File: src/rtl/alu_seq_pkg.sv
// rtl/alu_seq_pkg.sv - shared types and constants for the sequential ALU
//
// Purpose: opcode and FSM state enums, default datapath width and the bit
//          positions of the registered flag vector used by alu_seq.
// Ports:   none (package).
package alu_seq_pkg;

   localparam int ALU_WIDTH_DEF = 16;

   typedef enum logic [2:0] {
      ALU_ADD = 3'd0,
      ALU_SUB = 3'd1,
      ALU_AND = 3'd2,
      ALU_OR  = 3'd3,
      ALU_XOR = 3'd4,
      ALU_SLL = 3'd5,
      ALU_SRL = 3'd6,
      ALU_MUL = 3'd7
   } alu_op_e;

   typedef enum logic [1:0] {
      S_IDLE = 2'd0,
      S_BUSY = 2'd1,
      S_DONE = 2'd2
   } alu_state_e;

   // Flags are kept in one registered vector so they always update together.
   localparam int FLAG_EQUAL    = 0;
   localparam int FLAG_CARRY    = 1;
   localparam int FLAG_OVERFLOW = 2;
   localparam int FLAG_W        = 3;

endpackage

File: src/rtl/alu_mul_seq.sv
// rtl/alu_mul_seq.sv - iterative unsigned shift-add multiplier
//
// Purpose: multiplies a by b, one partial product per clock, WIDTH iterations.
// Ports:   clk, reset_n   clock and asynchronous active-low reset
//          start          load operands and begin iterating
//          a, b           multiplicand and multiplier (sampled on start)
//          done           high during the last iteration
//          product        full 2*WIDTH product, valid while done is high
module alu_mul_seq #(
   parameter int WIDTH = 16
) (
   input  logic               clk,
   input  logic               reset_n,
   input  logic               start,
   input  logic [WIDTH-1:0]   a,
   input  logic [WIDTH-1:0]   b,
   output logic               done,
   output logic [2*WIDTH-1:0] product
);

   localparam int CW = $clog2(WIDTH);

   logic               running;
   logic [CW-1:0]      count;
   logic [2*WIDTH-1:0] acc;
   logic [2*WIDTH-1:0] mcand;
   logic [WIDTH-1:0]   mplier;
   logic [2*WIDTH-1:0] sum;

   // The product is taken from the adder output so the final partial product
   // is included in the same cycle that done is raised.
   assign sum     = acc + (mplier[0] ? mcand : '0);
   assign product = sum;
   assign done    = running & (count == CW'(WIDTH - 1));

   always_ff @(posedge clk or negedge reset_n) begin
      if (!reset_n) begin
         running <= 1'b0;
         count   <= '0;
         acc     <= '0;
         mcand   <= '0;
         mplier  <= '0;
      end else if (start) begin
         running <= 1'b1;
         count   <= '0;
         acc     <= '0;
         mcand   <= {{WIDTH{1'b0}}, a};
         mplier  <= b;
      end else if (running) begin
         acc     <= sum;
         mcand   <= mcand << 1;
         mplier  <= mplier >> 1;
         count   <= count + 1'b1;
         if (done) begin
            running <= 1'b0;
         end
      end
   end

endmodule

File: src/rtl/alu_seq.sv
// rtl/alu_seq.sv - handshaked ALU with registered result, flags and iterative multiply
//
// Purpose: accepts one operation per valid/ready handshake, registers the
//          result and flags, and holds them until the consumer takes them.
// Ports:   clk, reset_n          clock and asynchronous active-low reset
//          in_valid, in_ready    operation handshake
//          op, inputa, inputb    opcode and operands (inputb = shift amount)
//          out_valid, out_ready  result handshake
//          out                   registered result
//          zero                  out == 0
//          equal, carry, overflow registered flags
module alu_seq
   import alu_seq_pkg::*;
#(
   parameter int WIDTH = ALU_WIDTH_DEF
) (
   input  logic             clk,
   input  logic             reset_n,
   input  logic             in_valid,
   output logic             in_ready,
   input  logic [2:0]       op,
   input  logic [WIDTH-1:0] inputa,
   input  logic [WIDTH-1:0] inputb,
   output logic             out_valid,
   input  logic             out_ready,
   output logic [WIDTH-1:0] out,
   output logic             zero,
   output logic             equal,
   output logic             carry,
   output logic             overflow
);

   localparam int SHW = $clog2(WIDTH);

   alu_state_e         state, state_nx;
   logic               accept;
   logic               is_mul;
   logic               start_mul;
   logic               load_alu;
   logic               load_mul;
   logic               mul_done;
   logic [2*WIDTH-1:0] mul_product;

   logic [WIDTH:0]     add_w;
   logic [WIDTH:0]     sub_w;
   logic               shift_oob;
   logic [WIDTH-1:0]   alu_res;
   logic [FLAG_W-1:0]  alu_flags;
   logic [FLAG_W-1:0]  mul_flags;

   logic [WIDTH-1:0]   out_r;
   logic [FLAG_W-1:0]  flags_r;
   logic               eq_pend;

   // Handshake: the only input-to-output combinational path is out_ready -> in_ready.
   assign in_ready  = (state == S_IDLE) | ((state == S_DONE) & out_ready);
   assign out_valid = (state == S_DONE);
   assign accept    = in_valid & in_ready;
   assign is_mul    = (op == ALU_MUL);
   assign start_mul = accept & is_mul;
   assign load_alu  = accept & ~is_mul;
   assign load_mul  = (state == S_BUSY) & mul_done;

   alu_mul_seq #(
      .WIDTH (WIDTH)
   ) u_mul (
      .clk     (clk),
      .reset_n (reset_n),
      .start   (start_mul),
      .a       (inputa),
      .b       (inputb),
      .done    (mul_done),
      .product (mul_product)
   );

   // Single-cycle datapath for ops 0-6.
   always_comb begin
      add_w     = {1'b0, inputa} + {1'b0, inputb};
      sub_w     = {1'b0, inputa} - {1'b0, inputb};
      // Any set bit above the shift field means the amount is >= WIDTH.
      shift_oob = |inputb[WIDTH-1:SHW];
      alu_res   = '0;
      alu_flags = '0;
      alu_flags[FLAG_EQUAL] = (inputa == inputb);
      case (alu_op_e'(op))
         ALU_ADD: begin
            alu_res                  = add_w[WIDTH-1:0];
            alu_flags[FLAG_CARRY]    = add_w[WIDTH];
            alu_flags[FLAG_OVERFLOW] = (inputa[WIDTH-1] == inputb[WIDTH-1]) &
                                       (add_w[WIDTH-1] != inputa[WIDTH-1]);
         end
         ALU_SUB: begin
            alu_res                  = sub_w[WIDTH-1:0];
            alu_flags[FLAG_CARRY]    = sub_w[WIDTH];
            alu_flags[FLAG_OVERFLOW] = (inputa[WIDTH-1] != inputb[WIDTH-1]) &
                                       (sub_w[WIDTH-1] != inputa[WIDTH-1]);
         end
         ALU_AND: alu_res = inputa & inputb;
         ALU_OR:  alu_res = inputa | inputb;
         ALU_XOR: alu_res = inputa ^ inputb;
         ALU_SLL: alu_res = shift_oob ? '0 : (inputa << inputb[SHW-1:0]);
         ALU_SRL: alu_res = shift_oob ? '0 : (inputa >> inputb[SHW-1:0]);
         default: alu_res = '0;
      endcase
   end

   // EQUAL for a multiply was sampled at accept; CARRY flags a nonzero high half.
   always_comb begin
      mul_flags                = '0;
      mul_flags[FLAG_EQUAL]    = eq_pend;
      mul_flags[FLAG_CARRY]    = |mul_product[2*WIDTH-1:WIDTH];
   end

   always_comb begin
      state_nx = state;
      case (state)
         S_IDLE: begin
            if (in_valid) begin
               state_nx = is_mul ? S_BUSY : S_DONE;
            end
         end
         S_BUSY: begin
            if (mul_done) begin
               state_nx = S_DONE;
            end
         end
         S_DONE: begin
            if (out_ready) begin
               if (in_valid) begin
                  state_nx = is_mul ? S_BUSY : S_DONE;
               end else begin
                  state_nx = S_IDLE;
               end
            end
         end
         default: state_nx = S_IDLE;
      endcase
   end

   always_ff @(posedge clk or negedge reset_n) begin
      if (!reset_n) begin
         state <= S_IDLE;
      end else begin
         state <= state_nx;
      end
   end

   always_ff @(posedge clk or negedge reset_n) begin
      if (!reset_n) begin
         out_r   <= '0;
         flags_r <= '0;
         eq_pend <= 1'b0;
      end else begin
         if (start_mul) begin
            eq_pend <= alu_flags[FLAG_EQUAL];
         end
         if (load_alu) begin
            out_r   <= alu_res;
            flags_r <= alu_flags;
         end else if (load_mul) begin
            out_r   <= mul_product[WIDTH-1:0];
            flags_r <= mul_flags;
         end
      end
   end

   assign out      = out_r;
   assign zero     = (out_r == '0);
   assign equal    = flags_r[FLAG_EQUAL];
   assign carry    = flags_r[FLAG_CARRY];
   assign overflow = flags_r[FLAG_OVERFLOW];

endmodule

File: config.mk
export PLATFORM = ihp-sg13g2
export DESIGN_NAME = alu_seq
export DESIGN_NICKNAME = d
export VERILOG_FILES = /design/src/rtl/alu_seq_pkg.sv /design/src/rtl/alu_mul_seq.sv /design/src/rtl/alu_seq.sv
export SDC_FILE = /design/constraint.sdc
export NUM_CORES = 1
export LEC_CHECK = 0
export BUFFER_PORTS_ARGS = -buffer_cell sg13g2_buf_2
export CAP_MARGIN = 20
export CORE_ASPECT_RATIO = 0.6
export CORE_MARGIN = 20
export CORE_UTILIZATION = 59
export CTS_BUF_LIST = sg13g2_buf_16
export CTS_CLUSTER_SIZE = 8
export DETAILED_ROUTE_END_ITERATION = 16
export MAX_ROUTING_LAYER = Metal4
export PLACE_DENSITY = 0.87
export SYNTH_ARGS = -nofsm -noshare
export SYNTH_HDL_FRONTEND = slang
export SYNTH_SLANG_ARGS = --single-unit
File: constraint.sdc
create_clock -name clk -period 2.9 [get_ports clk]
set_input_delay 0.58 -clock clk [delete_from_list [all_inputs] [get_ports clk]]
set_output_delay 0.58 -clock clk [all_outputs]
set_load 0.01 [all_outputs]
File: ihp-sg13g2_excerpts/config.mk
# From ihp-sg13g2/config.mk (excerpt)
# The design's config.mk overrides what is set with ?=.
export DONT_USE_CELLS += \
sg13g2_lgcp_1 \
sg13g2_sighold \
sg13g2_slgcp_1 \
sg13g2_dfrbp_2
export IO_PLACER_V ?= Metal2
export IO_PLACER_H ?= Metal3
export CORE_MARGIN ?= 17.5
export PLACE_DENSITY ?= 0.65
export MIN_ROUTING_LAYER    ?= Metal2
export MAX_ROUTING_LAYER    ?= Metal5
File: ihp-sg13g2_excerpts/tech.lef
# From ihp-sg13g2/lef/sg13g2_tech.lef (excerpt)
LAYER Metal2
  TYPE ROUTING ;
  DIRECTION VERTICAL ;
  PITCH 0.48 ;
  WIDTH 0.20 ;
END Metal2
LAYER Metal3
  TYPE ROUTING ;
  DIRECTION HORIZONTAL ;
  PITCH 0.42 ;
  WIDTH 0.20 ;
END Metal3
LAYER Metal4
  TYPE ROUTING ;
  DIRECTION VERTICAL ;
  PITCH 0.48 ;
  WIDTH 0.20 ;
END Metal4
LAYER Metal5
  TYPE ROUTING ;
  DIRECTION HORIZONTAL ;
  PITCH 0.42 ;
  WIDTH 0.20 ;
END Metal5
# From ihp-sg13g2/lef/sg13g2_stdcell.lef (excerpt)
SITE CoreSite
  CLASS CORE ;
  SIZE 0.48 BY 3.78 ;
END CoreSite
File: ihp-sg13g2_excerpts/setRC.tcl
# From ihp-sg13g2/setRC.tcl (excerpt)
# Resistance in kohm and capacitance in pF, per um of wire. Final timing uses extracted values instead.
set_layer_rc -layer Metal2 -resistance 2.53519E-03 -capacitance 1.69121E-04
set_layer_rc -layer Metal3 -resistance 1.54329E-03 -capacitance 1.82832E-04
set_layer_rc -layer Metal4 -resistance 6.31424E-04 -capacitance 1.66454E-04
set_layer_rc -layer Metal5 -resistance 6.84051E-04 -capacitance 8.57431E-05
set_wire_rc -signal -resistance 2.07259E-03 -capacitance 1.73072E-04
set_wire_rc -clock -resistance 2.48603E-03 -capacitance 1.44812E-04
File: ihp-sg13g2_excerpts/cells.lib
/* Excerpt of the cell library that the flow read, with its values unchanged. It holds, for a
   selection of cell families, the type with the most instances after synthesis of run 1. Some cells
   of the worst setup path after layout of run 1 are included. Some of that path's arcs have their
   delay table, in full. Of an arc's conditions, only those that set its delay on the path are kept.
   Everything else is left out. */
/* ihp-sg13g2/lib/sg13g2_stdcell_typ_1p20V_25C.lib */
library (sg13g2_stdcell_typ_1p20V_25C) {
  delay_model : table_lookup;
  capacitive_load_unit (1,pf);
  leakage_power_unit : "1pW";
  time_unit : "1ns";
  voltage_unit : "1V";
  nom_temperature : 25;
  nom_voltage : 1.2;
  operating_conditions (sg13g2_stdcell_typ_1p20V_25C) {
    process : 1;
    temperature : 25;
    voltage : 1.2;
  }
  lu_table_template (TIMING_DELAY_7x7ds1) {
    variable_1 : input_net_transition;
    variable_2 : total_output_net_capacitance;
  }
  cell (sg13g2_a21oi_2) {
    area : 14.5152;
    pin (Y) {
      direction : "output";
      function : "!((A1*A2)+B1)";
      timing () {
        related_pin : "B1";
        timing_sense : negative_unate;
        timing_type : combinational;
        when : "(A1 * !A2)";
        cell_rise (TIMING_DELAY_7x7ds1) {
          index_1 ("0.0186, 0.0966, 0.174, 0.3294, 0.6408, 1.263, 2.5074");
          index_2 ("0.001, 0.0468, 0.078, 0.1296, 0.216, 0.36, 0.6");
          values ( \
            "0.0401992, 0.177198, 0.267732, 0.416975, 0.666553, 1.08196, 1.77466", \
            "0.0660543, 0.212434, 0.303201, 0.452871, 0.702881, 1.11871, 1.81278", \
            "0.0811689, 0.246335, 0.338157, 0.487712, 0.737717, 1.15453, 1.84717", \
            "0.101726, 0.305888, 0.406276, 0.560024, 0.810386, 1.22611, 1.91903", \
            "0.129708, 0.396979, 0.519972, 0.694218, 0.957056, 1.37613, 2.06865", \
            "0.166471, 0.522301, 0.680492, 0.899651, 1.20706, 1.66057, 2.36242", \
            "0.214104, 0.6855, 0.900527, 1.18816, 1.58371, 2.13, 2.91472" \
          );
        }
      }
    }
    pin (A1) {
      direction : "input";
      capacitance : 0.00581304;
    }
    pin (A2) {
      direction : "input";
      capacitance : 0.00608028;
    }
    pin (B1) {
      direction : "input";
      capacitance : 0.00564011;
    }
  }
  cell (sg13g2_buf_1) {
    area : 7.2576;
    cell_leakage_power : 110.317;
    pin (X) {
      direction : "output";
      function : "A";
    }
    pin (A) {
      direction : "input";
      capacitance : 0.00226339;
    }
  }
  cell (sg13g2_nand2_1) {
    area : 7.2576;
    cell_leakage_power : 81.2456;
    pin (Y) {
      direction : "output";
      function : "!(A*B)";
    }
    pin (A) {
      direction : "input";
      capacitance : 0.00288593;
    }
    pin (B) {
      direction : "input";
      capacitance : 0.00297812;
    }
  }
  cell (sg13g2_nor2_1) {
    area : 7.2576;
    cell_leakage_power : 82.9235;
    pin (Y) {
      direction : "output";
      function : "!(A+B)";
    }
    pin (A) {
      direction : "input";
      capacitance : 0.00304068;
    }
    pin (B) {
      direction : "input";
      capacitance : 0.00291906;
    }
  }
  cell (sg13g2_o21ai_1) {
    area : 9.072;
    cell_leakage_power : 126.64;
    pin (Y) {
      direction : "output";
      function : "!((A1+A2)*B1)";
    }
    pin (A1) {
      direction : "input";
      capacitance : 0.00337155;
    }
    pin (A2) {
      direction : "input";
      capacitance : 0.0033406;
    }
    pin (B1) {
      direction : "input";
      capacitance : 0.00320963;
    }
  }
  cell (sg13g2_or4_1) {
    area : 14.5152;
    pin (X) {
      direction : "output";
      function : "(A+B+C+D)";
      timing () {
        related_pin : "A";
        timing_sense : positive_unate;
        timing_type : combinational;
        cell_fall (TIMING_DELAY_7x7ds1) {
          index_1 ("0.0186, 0.0966, 0.174, 0.3294, 0.6408, 1.263, 2.5074");
          index_2 ("0.001, 0.0234, 0.039, 0.0648, 0.108, 0.18, 0.3");
          values ( \
            "0.186325, 0.273292, 0.314355, 0.376627, 0.47518, 0.635858, 0.90263", \
            "0.21251, 0.299456, 0.341238, 0.403, 0.501472, 0.662333, 0.928837", \
            "0.231399, 0.318971, 0.360401, 0.422785, 0.520952, 0.681753, 0.948369", \
            "0.259576, 0.349301, 0.391453, 0.454151, 0.552887, 0.713769, 0.980452", \
            "0.297874, 0.392412, 0.436033, 0.500334, 0.599201, 0.760749, 1.0277", \
            "0.342544, 0.448359, 0.494647, 0.560988, 0.661532, 0.823234, 1.09098", \
            "0.390952, 0.517973, 0.570618, 0.642783, 0.748923, 0.912335, 1.18113" \
          );
        }
      }
    }
    pin (A) {
      direction : "input";
      capacitance : 0.00258785;
    }
    pin (B) {
      direction : "input";
      capacitance : 0.00249715;
    }
    pin (C) {
      direction : "input";
      capacitance : 0.00246439;
    }
    pin (D) {
      direction : "input";
      capacitance : 0.00238229;
    }
  }
}
-- The excerpt's cells in the synthesized netlist of run 1
- cells by type (cell ; count ; area of all instances (µm²)):
    nor2_1 ; 196 ; 1422.5
    o21ai_1 ; 187 ; 1696.5
    nand2_1 ; 183 ; 1328.1
    buf_1 ; 167 ; 1212.0
    or4_1 ; 5 ; 72.6
    a21oi_2 ; 2 ; 29.0
    types not in the excerpt (27) ; 946 ; 14722.2
    total ; 1686 ; 20483.0

-- Worst setup path after layout of run 1, arc by arc
Extracted parasitics: loads include the wires, and delays are computed at the effective capacitance, not at the whole load.
- path type: reg2reg
- clock arrival at the launching flip-flop: 0.2130 ns
- arc by arc (cell ; pins ; transitions ; input wire delay (ns) ; input transition (ns) ; fanout ; load capacitance (pF) ; arc delay (ns) ; arrival at the output (ns)):
    dfrbpq_2 ; CLK -> Q ; rise -> fall ; 0.0000 ; 0.0265 ; 6 ; 0.0317 ; 0.2122 ; 0.4251
    a21o_1 ; A2 -> X ; fall -> fall ; 0.0004 ; 0.0610 ; 2 ; 0.0075 ; 0.1364 ; 0.5619
    a221oi_1 ; A1 -> Y ; fall -> rise ; 0.0000 ; 0.0397 ; 2 ; 0.0097 ; 0.1927 ; 0.7546
    or4_1 ; C -> X ; rise -> rise ; 0.0001 ; 0.1835 ; 2 ; 0.0078 ; 0.1522 ; 0.9070
    a22oi_1 ; A2 -> Y ; rise -> fall ; 0.0001 ; 0.0457 ; 2 ; 0.0155 ; 0.1219 ; 1.0290
    buf_1 ; A -> X ; fall -> fall ; 0.0003 ; 0.1363 ; 1 ; 0.0060 ; 0.1085 ; 1.1378
    a22oi_1 ; B1 -> Y ; fall -> rise ; 0.0001 ; 0.0316 ; 2 ; 0.0160 ; 0.1511 ; 1.2890
    o21ai_1 ; A1 -> Y ; rise -> fall ; 0.0003 ; 0.1662 ; 1 ; 0.0046 ; 0.1069 ; 1.3961
    buf_2 ; A -> X ; fall -> fall ; 0.0001 ; 0.0619 ; 6 ; 0.0288 ; 0.1184 ; 1.5146
    a21o_1 ; A2 -> X ; fall -> fall ; 0.0008 ; 0.0568 ; 1 ; 0.0074 ; 0.1342 ; 1.6497
    a221oi_1 ; A2 -> Y ; fall -> rise ; 0.0001 ; 0.0401 ; 1 ; 0.0076 ; 0.1854 ; 1.8351
    buf_2 ; A -> X ; rise -> rise ; 0.0001 ; 0.1592 ; 6 ; 0.0359 ; 0.1677 ; 2.0030
    nor4_1 ; C -> Y ; rise -> fall ; 0.0010 ; 0.0847 ; 1 ; 0.0049 ; 0.0661 ; 2.0700
    or4_1 ; A -> X ; fall -> fall ; 0.0000 ; 0.0502 ; 1 ; 0.0095 ; 0.2299 ; 2.3000
    a21oi_2 ; B1 -> Y ; fall -> rise ; 0.0001 ; 0.0611 ; 5 ; 0.0261 ; 0.1321 ; 2.4322
    xnor2_1 ; B -> Y ; rise -> rise ; 0.0002 ; 0.1326 ; 2 ; 0.0148 ; 0.1750 ; 2.6074
    xnor2_1 ; B -> Y ; rise -> fall ; 0.0001 ; 0.1576 ; 1 ; 0.0180 ; 0.1691 ; 2.7766
    nor4_2 ; C -> Y ; fall -> rise ; 0.0005 ; 0.1326 ; 1 ; 0.0107 ; 0.1820 ; 2.9590
    a221oi_1 ; B2 -> Y ; rise -> fall ; 0.0002 ; 0.1548 ; 1 ; 0.0040 ; 0.1105 ; 3.0697
- data arrival time: 3.0698 ns
- data required time: 2.9650 ns
- slack: -0.1048 ns

==> results of run 1 <==
## how the worst max path moves through the flow
stage	to	slack (ns)	depth (start not counted)
floorplan	flags_r[1]	0.23	18
global placement	out[15]	-0.03	18
detailed placement	out[15]	-0.20	19
CTS	flags_r[1]	0.003	18
global route	flags_r[1]	-0.20	18
finish	flags_r[1]	-0.10	18
## sequential cells by signal (all words and copies together), names as in the netlist
register and count:
state 2, out 16, eq_pend 1, flags_r 3, u_mul.acc 32, u_mul.running 1, u_mul.count 4, u_mul.mplier 16
u_mul.mcand 32
## cell families after synthesis
family / Yosys count / share of synthesized area [%]
compound gates: 438 / 21.71
xor+xnor: 115 / 8.149
buf+inv: 268 / 10.12
flops: 107 / 25.59
mux: 51 / 5.200
simple gates: 707 / 29.22
## cell type report
| cell class | instances | area (µm²) | share of cell area [%] |
|---|---|---|---|
| multi-input combinational | 1311 | 13260 | 60.37 |
| sequential | 107 | 5264 | 23.96 |
| timing repair buffer | 292 | 2346 | 10.68 |
| clock buffer | 17 | 771.1 | 3.510 |
| inverter | 54 | 299.4 | 1.363 |
| clock inverter | 5 | 27.22 | 0.1239 |
## cells in the mapped netlist (all sizes together), types with 7 or more instances
| master | count | share of area, % |
|---|---|---|
| nor2 | 196 | 6.9 |
| nand2 | 183 | 6.5 |
| o21ai | 187 | 8.3 |
| xnor2 | 54 | 3.8 |
| mux4 | 7 | 1.3 |
| nand2b | 36 | 1.6 |
| nor4 | 31 | 1.6 |
| a221oi | 53 | 3.8 |
| nand3 | 46 | 2.0 |
| xor2 | 61 | 4.3 |
| buf | 214 | 8.7 |
| or3 | 7 | 0.43 |
| and2 | 56 | 2.5 |
| a21oi | 128 | 5.7 |
| dfrbpq | 107 | 26 |
| and3 | 12 | 0.74 |
| nand4 | 14 | 0.74 |
| nor2b | 44 | 1.9 |
| or2 | 19 | 0.84 |
| inv | 54 | 1.5 |
| a21o | 27 | 1.7 |
| and4 | 9 | 0.64 |
| nor3 | 44 | 2.0 |
| mux2 | 44 | 3.9 |
| a22oi | 43 | 2.3 |
## stage by stage
| stage | total power (µW) | TNS [ns] | utilization (%) | instances | hold WS [ns] |
|---|---|---|---|---|---|
| final | 7553 | -0.1171 | 65.45 | 1786 | 0.3015 |
| after global routing | 7863 | -0.4049 | 65.45 | 1786 | 0.3168 |
| after CTS | 7316 | 0 | 64.18 | 1749 | 0.2960 |
| after detailed placement | 5975 | -0.5922 | 61.75 | 1725 | 0.2883 |
| after global placement | 5842 | -0.02960 | 61.75 | 1725 | 0.2718 |
| after floorplan | 5285 | 0 | - | 1686 | 0.2623 |
## placed cells by master, fill, tap and decap left out, types with 4 or more instances in the layout
cell and n:
buf_1 203, a21oi_1 125, dfrbpq_1 95, nor4_2 7, nand3b_1 5, nand3_1 46
nor4_1 24, a21o_1 27, inv_1 56, a22oi_1 43, and3_1 12, nor2_1 193
nand4_1 14, or3_1 7, xnor2_1 54, nand2_1 183, mux4_1 7, o21ai_1 187
nand2b_1 36, xor2_1 61, a221oi_1 53, mux2_1 44, dfrbpq_2 12, or2_1 19
buf_16 17, nor2b_1 44, and4_1 9, buf_4 4, buf_2 82, or4_1 5
nor3_1 42, and2_1 55
## routing by layer
metal | share of wire [%] | global-route usage [%] | vias to the layer above
Metal5 | 0 | - | -
Metal4 | 7.3 | 0.4774 | 0
Metal3 | 52 | 25.38 | 843
Metal2 | 41 | 27.25 | 5970
Metal1 | - | - | 6024
## power by group
group	internal, µW	switching (µW)	total (µW)
Clock	852	460	1310
Sequential	2750	492	3240
Combinational	1190	1800	3000
## worst min-delay path: stages, from the launching register on
cell,delay [ns]
dfrbpq_1,0.18
nand2_1,0.04
o21ai_1,0.04
## timing repair
action / in CTS / in global routing
hold endpoints to repair: 0 / 0
setup buffers: 2 / 37
resized for setup: 1 / 38
pin swaps: 1 / 33
setup endpoints to repair: 2 / 8
==> flow_summary.toml, run 1 <==
[finish]
num_antenna_cells = 0
final_nets = 1822
layout-drive-gt1-share_pct = 7.671
design_area_um2 = 21970
area_growth_syn_to_layout_pct = 7.254
nFillCells = 1721

[yosys]
synth_seq_cells = 107
synth_fp_nets = 1725
synth_area_um2 = 20480
synth.distinct_cells = 33
seq_area_frac_synth_pct = 25.59
synthCells = 1686
avgSynthCellArea_um2 = 12.15
synth_warnings = 1
synth_flop_cell = "dfrbpq_1"

[detailed_routing]
dr_total_vias = 12840
wl_metal2_um = 22060
drt-total-wl_um = 54270
dr.pass1.iters = 5
wl_metal3_um = 28240
vias_per_cell = 7.188
ant_nets = 0
wl_per_cell_um = 30.39
drc = 0
first_iter_violations = 1235
metal4_length_um = 3966

[floorplan]
ios = 61
die_w_um = 280.6
placementRows = 37
dieArea_um2 = 51710
core_um2 = 33570
start_util_pct = 61.03
n_tap_cell = 0
die_height_um = 184.3

[timing]
fin_skew_ns = 0.008764
fmax_mhz = 332.8
slew_headroom_pct = 74.96
rsz0062_at_grt = "yes"
timing.final.crit_period_ns = 3.005
finalHoldViolations = 0
report.final.slew_viol_count = 0
report.final.setup_viol = 2
worstMarginPinSlew_ns = 0.6279
drv_fanout = 1
layout_setup_ws_ns = -0.1048
min_period_over_period_pct = 103.6

[critical_path]
cpPeakStageDelay_ns = 0.23
reg2reg_depth = 18
r2r_slack_ns = -0.10
worst_path_most_repeated_cell = "a221oi_1"
crit_arrival_ns = 3.07
r2r_start = "u_mul.acc[0]"
crit_type = "flip-flop to flip-flop"
endpoint_kind = "flip-flop"
path_max_fanout = 6
required_ns = 2.96
start_kind = "flip-flop"
r2r_end = "flags_r[1]"
critical_path.startpoint = "u_mul.acc[0]"
crit_chain = "a21o_1 > a221oi_1 > or4_1 > a22oi_1 > buf_1 > a22oi_1 > o21ai_1 > buf_2 > a21o_1 > a221oi_1 > buf_2 > nor4_1 > or4_1 > a21oi_2 > xnor2_1 > xnor2_1 > nor4_2 > a221oi_1"
slowest_stage = "or4_1"
crit_family = "compound AO/OA/AOI/OAI gates"
cp_num_buf_inv = 3

[power_and_ir_drop]
power_density_nw_per_um2 = 343.8
p_leak_uw = 0.8477
ir_worst_vdd_mv = 7.498

[clock_tree]
cts_buffer_depth = 2
root_buffer = "buf_16"
cts_tree = "done"
clkTransAtPathRegs_ns = 0.03
cts.sinks = 107
htree_num_levels = 4
clk_latency_ns = 0.22
cts_hold_buffers = 0
cts_buffers = 17

[placed_design]
placed_cell_area_um2 = 20730
place.gp.congestion = 0.7193
dp_hpwl_um = 42240
post-place-ws_ns = -0.1973
portBuffers = 60

[global_route]
grt_pass1_vias = 12290
grt_antenna_before_repair = 0
grt_pass1_wl_um = 81740
track_usage_pct = 18.32
overflow = 0
grt_start_max_net_pins = 17

[hold_path]
worstHoldPathCells = 2
min_path_type = "flip-flop to flip-flop"
hp-start = "eq_pend"
hold_end = "eq_pend"

[status]
failed_checks = "max-fanout violations, negative setup slack"
outcome = "complete, but fails checks"

[run]
drv_cap = 0
Note: power is estimated with default switching activity, not from simulation.
==> run 2: changes to the inputs <==
CORE_ASPECT_RATIO = 0.75   (was 0.6)
==> flow_summary.toml, run 2 (same netlist as run 1, synthesis figures left out) <==
[timing]
min_period_over_period_pct = 100.7
drv_fanout = 1
slew_headroom_pct = 73.59
fin_skew_ns = 0.01167
finalHoldViolations = 0
fmax_mhz = 342.5
report.final.setup_viol = 2
rsz0062_at_grt = "yes"
worstMarginPinSlew_ns = 0.6623
layout_setup_ws_ns = -0.01956
report.final.slew_viol_count = 0
timing.final.crit_period_ns = 2.920

[detailed_routing]
wl_per_cell_um = 28.92
dr_total_vias = 12930
metal4_length_um = 4777
highest_layer = "Metal4"
vias_per_cell = 7.262
ant_nets = 0
wl_metal3_um = 24170
drt-total-wl_um = 51470
first_iter_violations = 1445
dr.pass1.iters = 5
drc = 0
wl_metal2_um = 22520

[global_route]
grt_pass1_vias = 11890
grt_start_max_net_pins = 17
track_usage_pct = 17.72
overflow = 0
grt_antenna_before_repair = 0
grt_pass1_wl_um = 78050

[placed_design]
place.gp.congestion = 0.7221
dp_cells = 1725
dp_hpwl_um = 39630
portBuffers = 60
placed_cell_area_um2 = 20680

[hold_path]
worstHoldPathCells = 2
min_path_type = "flip-flop to flip-flop"
hp-start = "eq_pend"
hold_end = "eq_pend"

[critical_path]
slowest_stage = "dfrbpq_1"
start_kind = "flip-flop"
critical_path.startpoint = "u_mul.acc[1]"
path_max_fanout = 5
cpPeakStageDelay_ns = 0.21
reg2reg_depth = 26
worst_path_most_repeated_cell = "buf_1"
cp_num_buf_inv = 16
r2r_start = "u_mul.acc[1]"
r2r_slack_ns = -0.02
crit_family = "buffers and inverters"
required_ns = 3.00
crit_type = "flip-flop to flip-flop"
r2r_end = "u_mul.acc[9]"
crit_arrival_ns = 3.02
endpoint_kind = "flip-flop"

[power_and_ir_drop]
p_leak_uw = 0.8374
ir_worst_vdd_mv = 6.176
p_int_uw = 4794
seqPwrFrac_pct = 43.3
sw_frac_of_total_pct = 35.69
power.share.combinational_pct = 39.2
power_density_nw_per_um2 = 341.3
switchingPower_uw = 2662
power_frac_clock_pct = 17.5

[clock_tree]
cts_buffer_depth = 2
htree_num_levels = 4
cts.sinks = 107
cts_buffers = 17
cts_hold_buffers = 0
root_buffer = "buf_16"
clkTransAtPathRegs_ns = 0.03
clk_latency_ns = 0.23
cts_tree = "done"

[finish]
stdcell_count = 1780
design_area_um2 = 21850
layout_common_cells = "buf_1, nor2_1, o21ai_1"
nFillCells = 1682
layout-drive-gt1-share_pct = 6.517
area_growth_syn_to_layout_pct = 6.643
final_common_cell = "buf_1"
num_antenna_cells = 0
final_nets = 1816
largestRegisters = "u_mul.acc (32), u_mul.mcand (32)"

[status]
failed_checks = "max-fanout violations, negative setup slack"
outcome = "complete, but fails checks"

[floorplan]
start_util_pct = 61.60
dieArea_um2 = 51380
placementRows = 41
ios = 61
die_height_um = 201.4
die_w_um = 255.2
core_um2 = 33250
n_tap_cell = 0

[run]
drv_cap = 0
[run 2: metal layers]
layer   vias to the layer above  global-route usage, %
Metal5                        -                      -
Metal2                     5989                  30.52
Metal4                        0                 0.1651
Metal1                     6013                      -
Metal3                      925                  21.34
[run 2: worst max path at each step]
stage	to	slack [ns]	depth (start not counted)
finish	u_mul.acc[9]	-0.02	26
global route	u_mul.acc[9]	-0.20	26
CTS	flags_r[1]	0.007	16
detailed placement	out[15]	-0.09	17
global placement	flags_r[1]	0.02	16
floorplan	flags_r[1]	0.23	18
[run 2: through the flow]
| step | setup WS, ns | TNS (ns) | hold slack (ns) | total power, µW | utilization, % |
|---|---|---|---|---|---|
| floorplan | 0.2321 | 0 | 0.2623 | 5285 | - |
| global placement | 0.02227 | 0 | 0.2734 | 5806 | 62.20 |
| detailed placement | -0.08645 | -0.1338 | 0.2927 | 5939 | 62.20 |
| CTS | 0.006769 | 0 | 0.3004 | 7277 | 64.65 |
| global route | -0.2007 | -0.8920 | 0.3093 | 7809 | 65.70 |
| finish | -0.01956 | -0.03299 | 0.3030 | 7456 | 65.70 |
[run 2: worst min-delay path: cells and delay by family, from the launching register on]
family,cells,cell delay [ns]
compound gates,1,0.05
flops,1,0.18
simple gates,1,0.04
[run 2: what timing repair did]
action	in CTS	in global routing
setup endpoints to repair	1	8
gates resized for setup	1	26
hold endpoints to repair	0	0
setup buffers	1	32
pin swaps	2	34
[run 2: layout make-up]
| type | count | area [µm²] | share of cell area [%] |
|---|---|---|---|
| repair buffers | 286 | 2268 | 10.38 |
| inverters | 54 | 297.6 | 1.362 |
| multi-input cells | 1311 | 13220 | 60.53 |
| clock buffers | 17 | 771.1 | 3.530 |
| flip-flops and latches | 107 | 5258 | 24.07 |
| clock inverters | 5 | 27.22 | 0.1246 |
[run 2: power groups by stage]
stage / logic [µW] / clock network (µW) / registers [µW]
CTS: 2770 / 1310 / 3200
floorplan: 2430 / 0 / 2850
global route: 3180 / 1360 / 3270
global placement: 2630 / 0 / 3180
finish: 2920 / 1310 / 3230
detailed placement: 2730 / 0 / 3210
==> run 3: changes to the inputs <==
CORE_MARGIN = unset   (was 20)
RECOVER_POWER = 50   (was unset)
==> flow_summary.toml, run 3 (same netlist as run 1, synthesis figures left out) <==
[status]
outcome = "complete, but fails checks"
failed_checks = "max-fanout violations"

[floorplan]
placementRows = 42
ios = 61
core_um2 = 34060
start_util_pct = 60.14
die_w_um = 250.2
die_height_um = 196.4
n_tap_cell = 0
dieArea_um2 = 49120

[global_route]
overflow = 0
grt_pass1_vias = 11860
track_usage_pct = 17.74
grt_start_max_net_pins = 17
grt_antenna_before_repair = 0
grt_pass1_wl_um = 76690

[clock_tree]
cts_buffer_depth = 2
htree_num_levels = 4
cts.sinks = 107
clkTransAtPathRegs_ns = 0.03
cts_hold_buffers = 0
root_buffer = "buf_16"
cts_tree = "done"
clk_latency_ns = 0.22
cts_buffers = 17

[placed_design]
dp_hpwl_um = 38520
place.gp.congestion = 0.6727
dp_cells = 1723
portBuffers = 60

[critical_path]
crit_arrival_ns = 2.95
crit_type = "flip-flop to flip-flop"
required_ns = 2.97
path_max_fanout = 6
r2r_slack_ns = 0.02
endpoint_kind = "flip-flop"
start_kind = "flip-flop"

[timing]
timing.final.crit_period_ns = 2.881
fin_skew_ns = 0.004827
min_period_over_period_pct = 99.35
report.final.slew_viol_count = 0
rsz0062_at_grt = "yes"
worstMarginPinSlew_ns = 0.4316
fmax_mhz = 347.1
report.final.setup_viol = 0
slew_headroom_pct = 82.79
drv_fanout = 1
finalHoldViolations = 0

[finish]
layout_common_cells = "buf_1, nor2_1, o21ai_1"
largestRegisters = "u_mul.acc (32), u_mul.mcand (32)"
area_growth_syn_to_layout_pct = 5.748
layout-drive-gt1-share_pct = 5.207
final_common_cell = "buf_1"
num_antenna_cells = 0
stdcell_count = 1767
final_nets = 1803

[detailed_routing]
dr_total_vias = 12630
drt-total-wl_um = 49210
drc = 0
vias_per_cell = 7.149
wl_per_cell_um = 27.85
ant_nets = 0
first_iter_violations = 1298
dr.pass1.iters = 5

[power_and_ir_drop]
p_leak_uw = 0.8921
ir_worst_vdd_mv = 4.667
total_power_uw = 7380
power_density_nw_per_um2 = 340.7

[run]
drv_cap = 0

[hold_path]
min_path_type = "flip-flop to flip-flop"
## run 3: changes by cell type in the layout (fill, tap and decap cells not counted), sizes merged
cell	change
buf	-13
## run 3: per-stage QoR
| step | instance area, µm² | setup TNS, ns | setup WS (ns) | util, % | hold slack (ns) |
|---|---|---|---|---|---|
| 2_1_floorplan | 20480 | 0 | 0.2321 | - | 0.2623 |
| 3_3_place_gp | 20650 | 0 | 0.06028 | 60.62 | 0.2710 |
| 3_5_place_dp | 20650 | -0.07602 | -0.03618 | 60.62 | 0.2871 |
| 4_1_cts | 21450 | 0 | 0.02272 | 62.98 | 0.2958 |
| 5_1_grt | 21660 | -0.2422 | -0.08147 | 63.59 | 0.3040 |
| 6_report | 21660 | 0 | 0.01872 | 63.59 | 0.2987 |
## run 3: what timing repair did
action | 4_1_cts | 5_1_grt
gates resized for setup | 0 | 25
pin swaps | 1 | 35
setup endpoints to repair | 1 | 5
setup buffers | 1 | 21
## run 3: path summary, 6_finish.rpt
kind	from	to	cells past startpoint
max	u_mul.acc[8]	flags_r[1]	18
max in group asynchronous	reset_n	u_mul.mplier[1]	4
max reg2reg	u_mul.acc[8]	flags_r[1]	18
min	eq_pend	eq_pend	2
min in group asynchronous	reset_n	u_mul.mcand[8]	1
min reg2reg	eq_pend	eq_pend	2
## run 3: worst max-delay path: stages (launching register included)
cell      delay (ns)
dfrbpq_2        0.20
buf_1           0.16
xor2_1          0.14
a22oi_1         0.07
o21ai_1         0.19
and4_1          0.23
a22oi_1         0.09
o21ai_1         0.25
and2_1          0.18
o21ai_1         0.11
a221oi_1        0.22
buf_1           0.13
nor2_1          0.04
a22oi_1         0.11
xnor2_1         0.12
nand2_1         0.07
or4_1           0.18
nor4_2          0.14
a221oi_1        0.09
## run 3: area by class of cell
cell class              count  area (µm²)
inverters                  54       299.4
fillers                  1771       12400
repair buffers            273        2074
clock buffers              17       771.1
clock inverters             5       27.22
multi-input cells        1311       13230
flip-flops and latches    107        5260
## run 3: layer usage
metal   vias to the layer above  global-route usage, %  wire [µm]
Metal5                        -                      -          0
Metal4                        0                 0.1757       3688
Metal3                      744                  21.91      23480
Metal2                     5893                  30.05      22040
Metal1                     5995                      -          -
## run 3: power by group
group / internal, µW / switching, µW
clock: 851 / 451
sequential: 2750 / 462
combinational: 1150 / 1710
total: 4750 / 2630
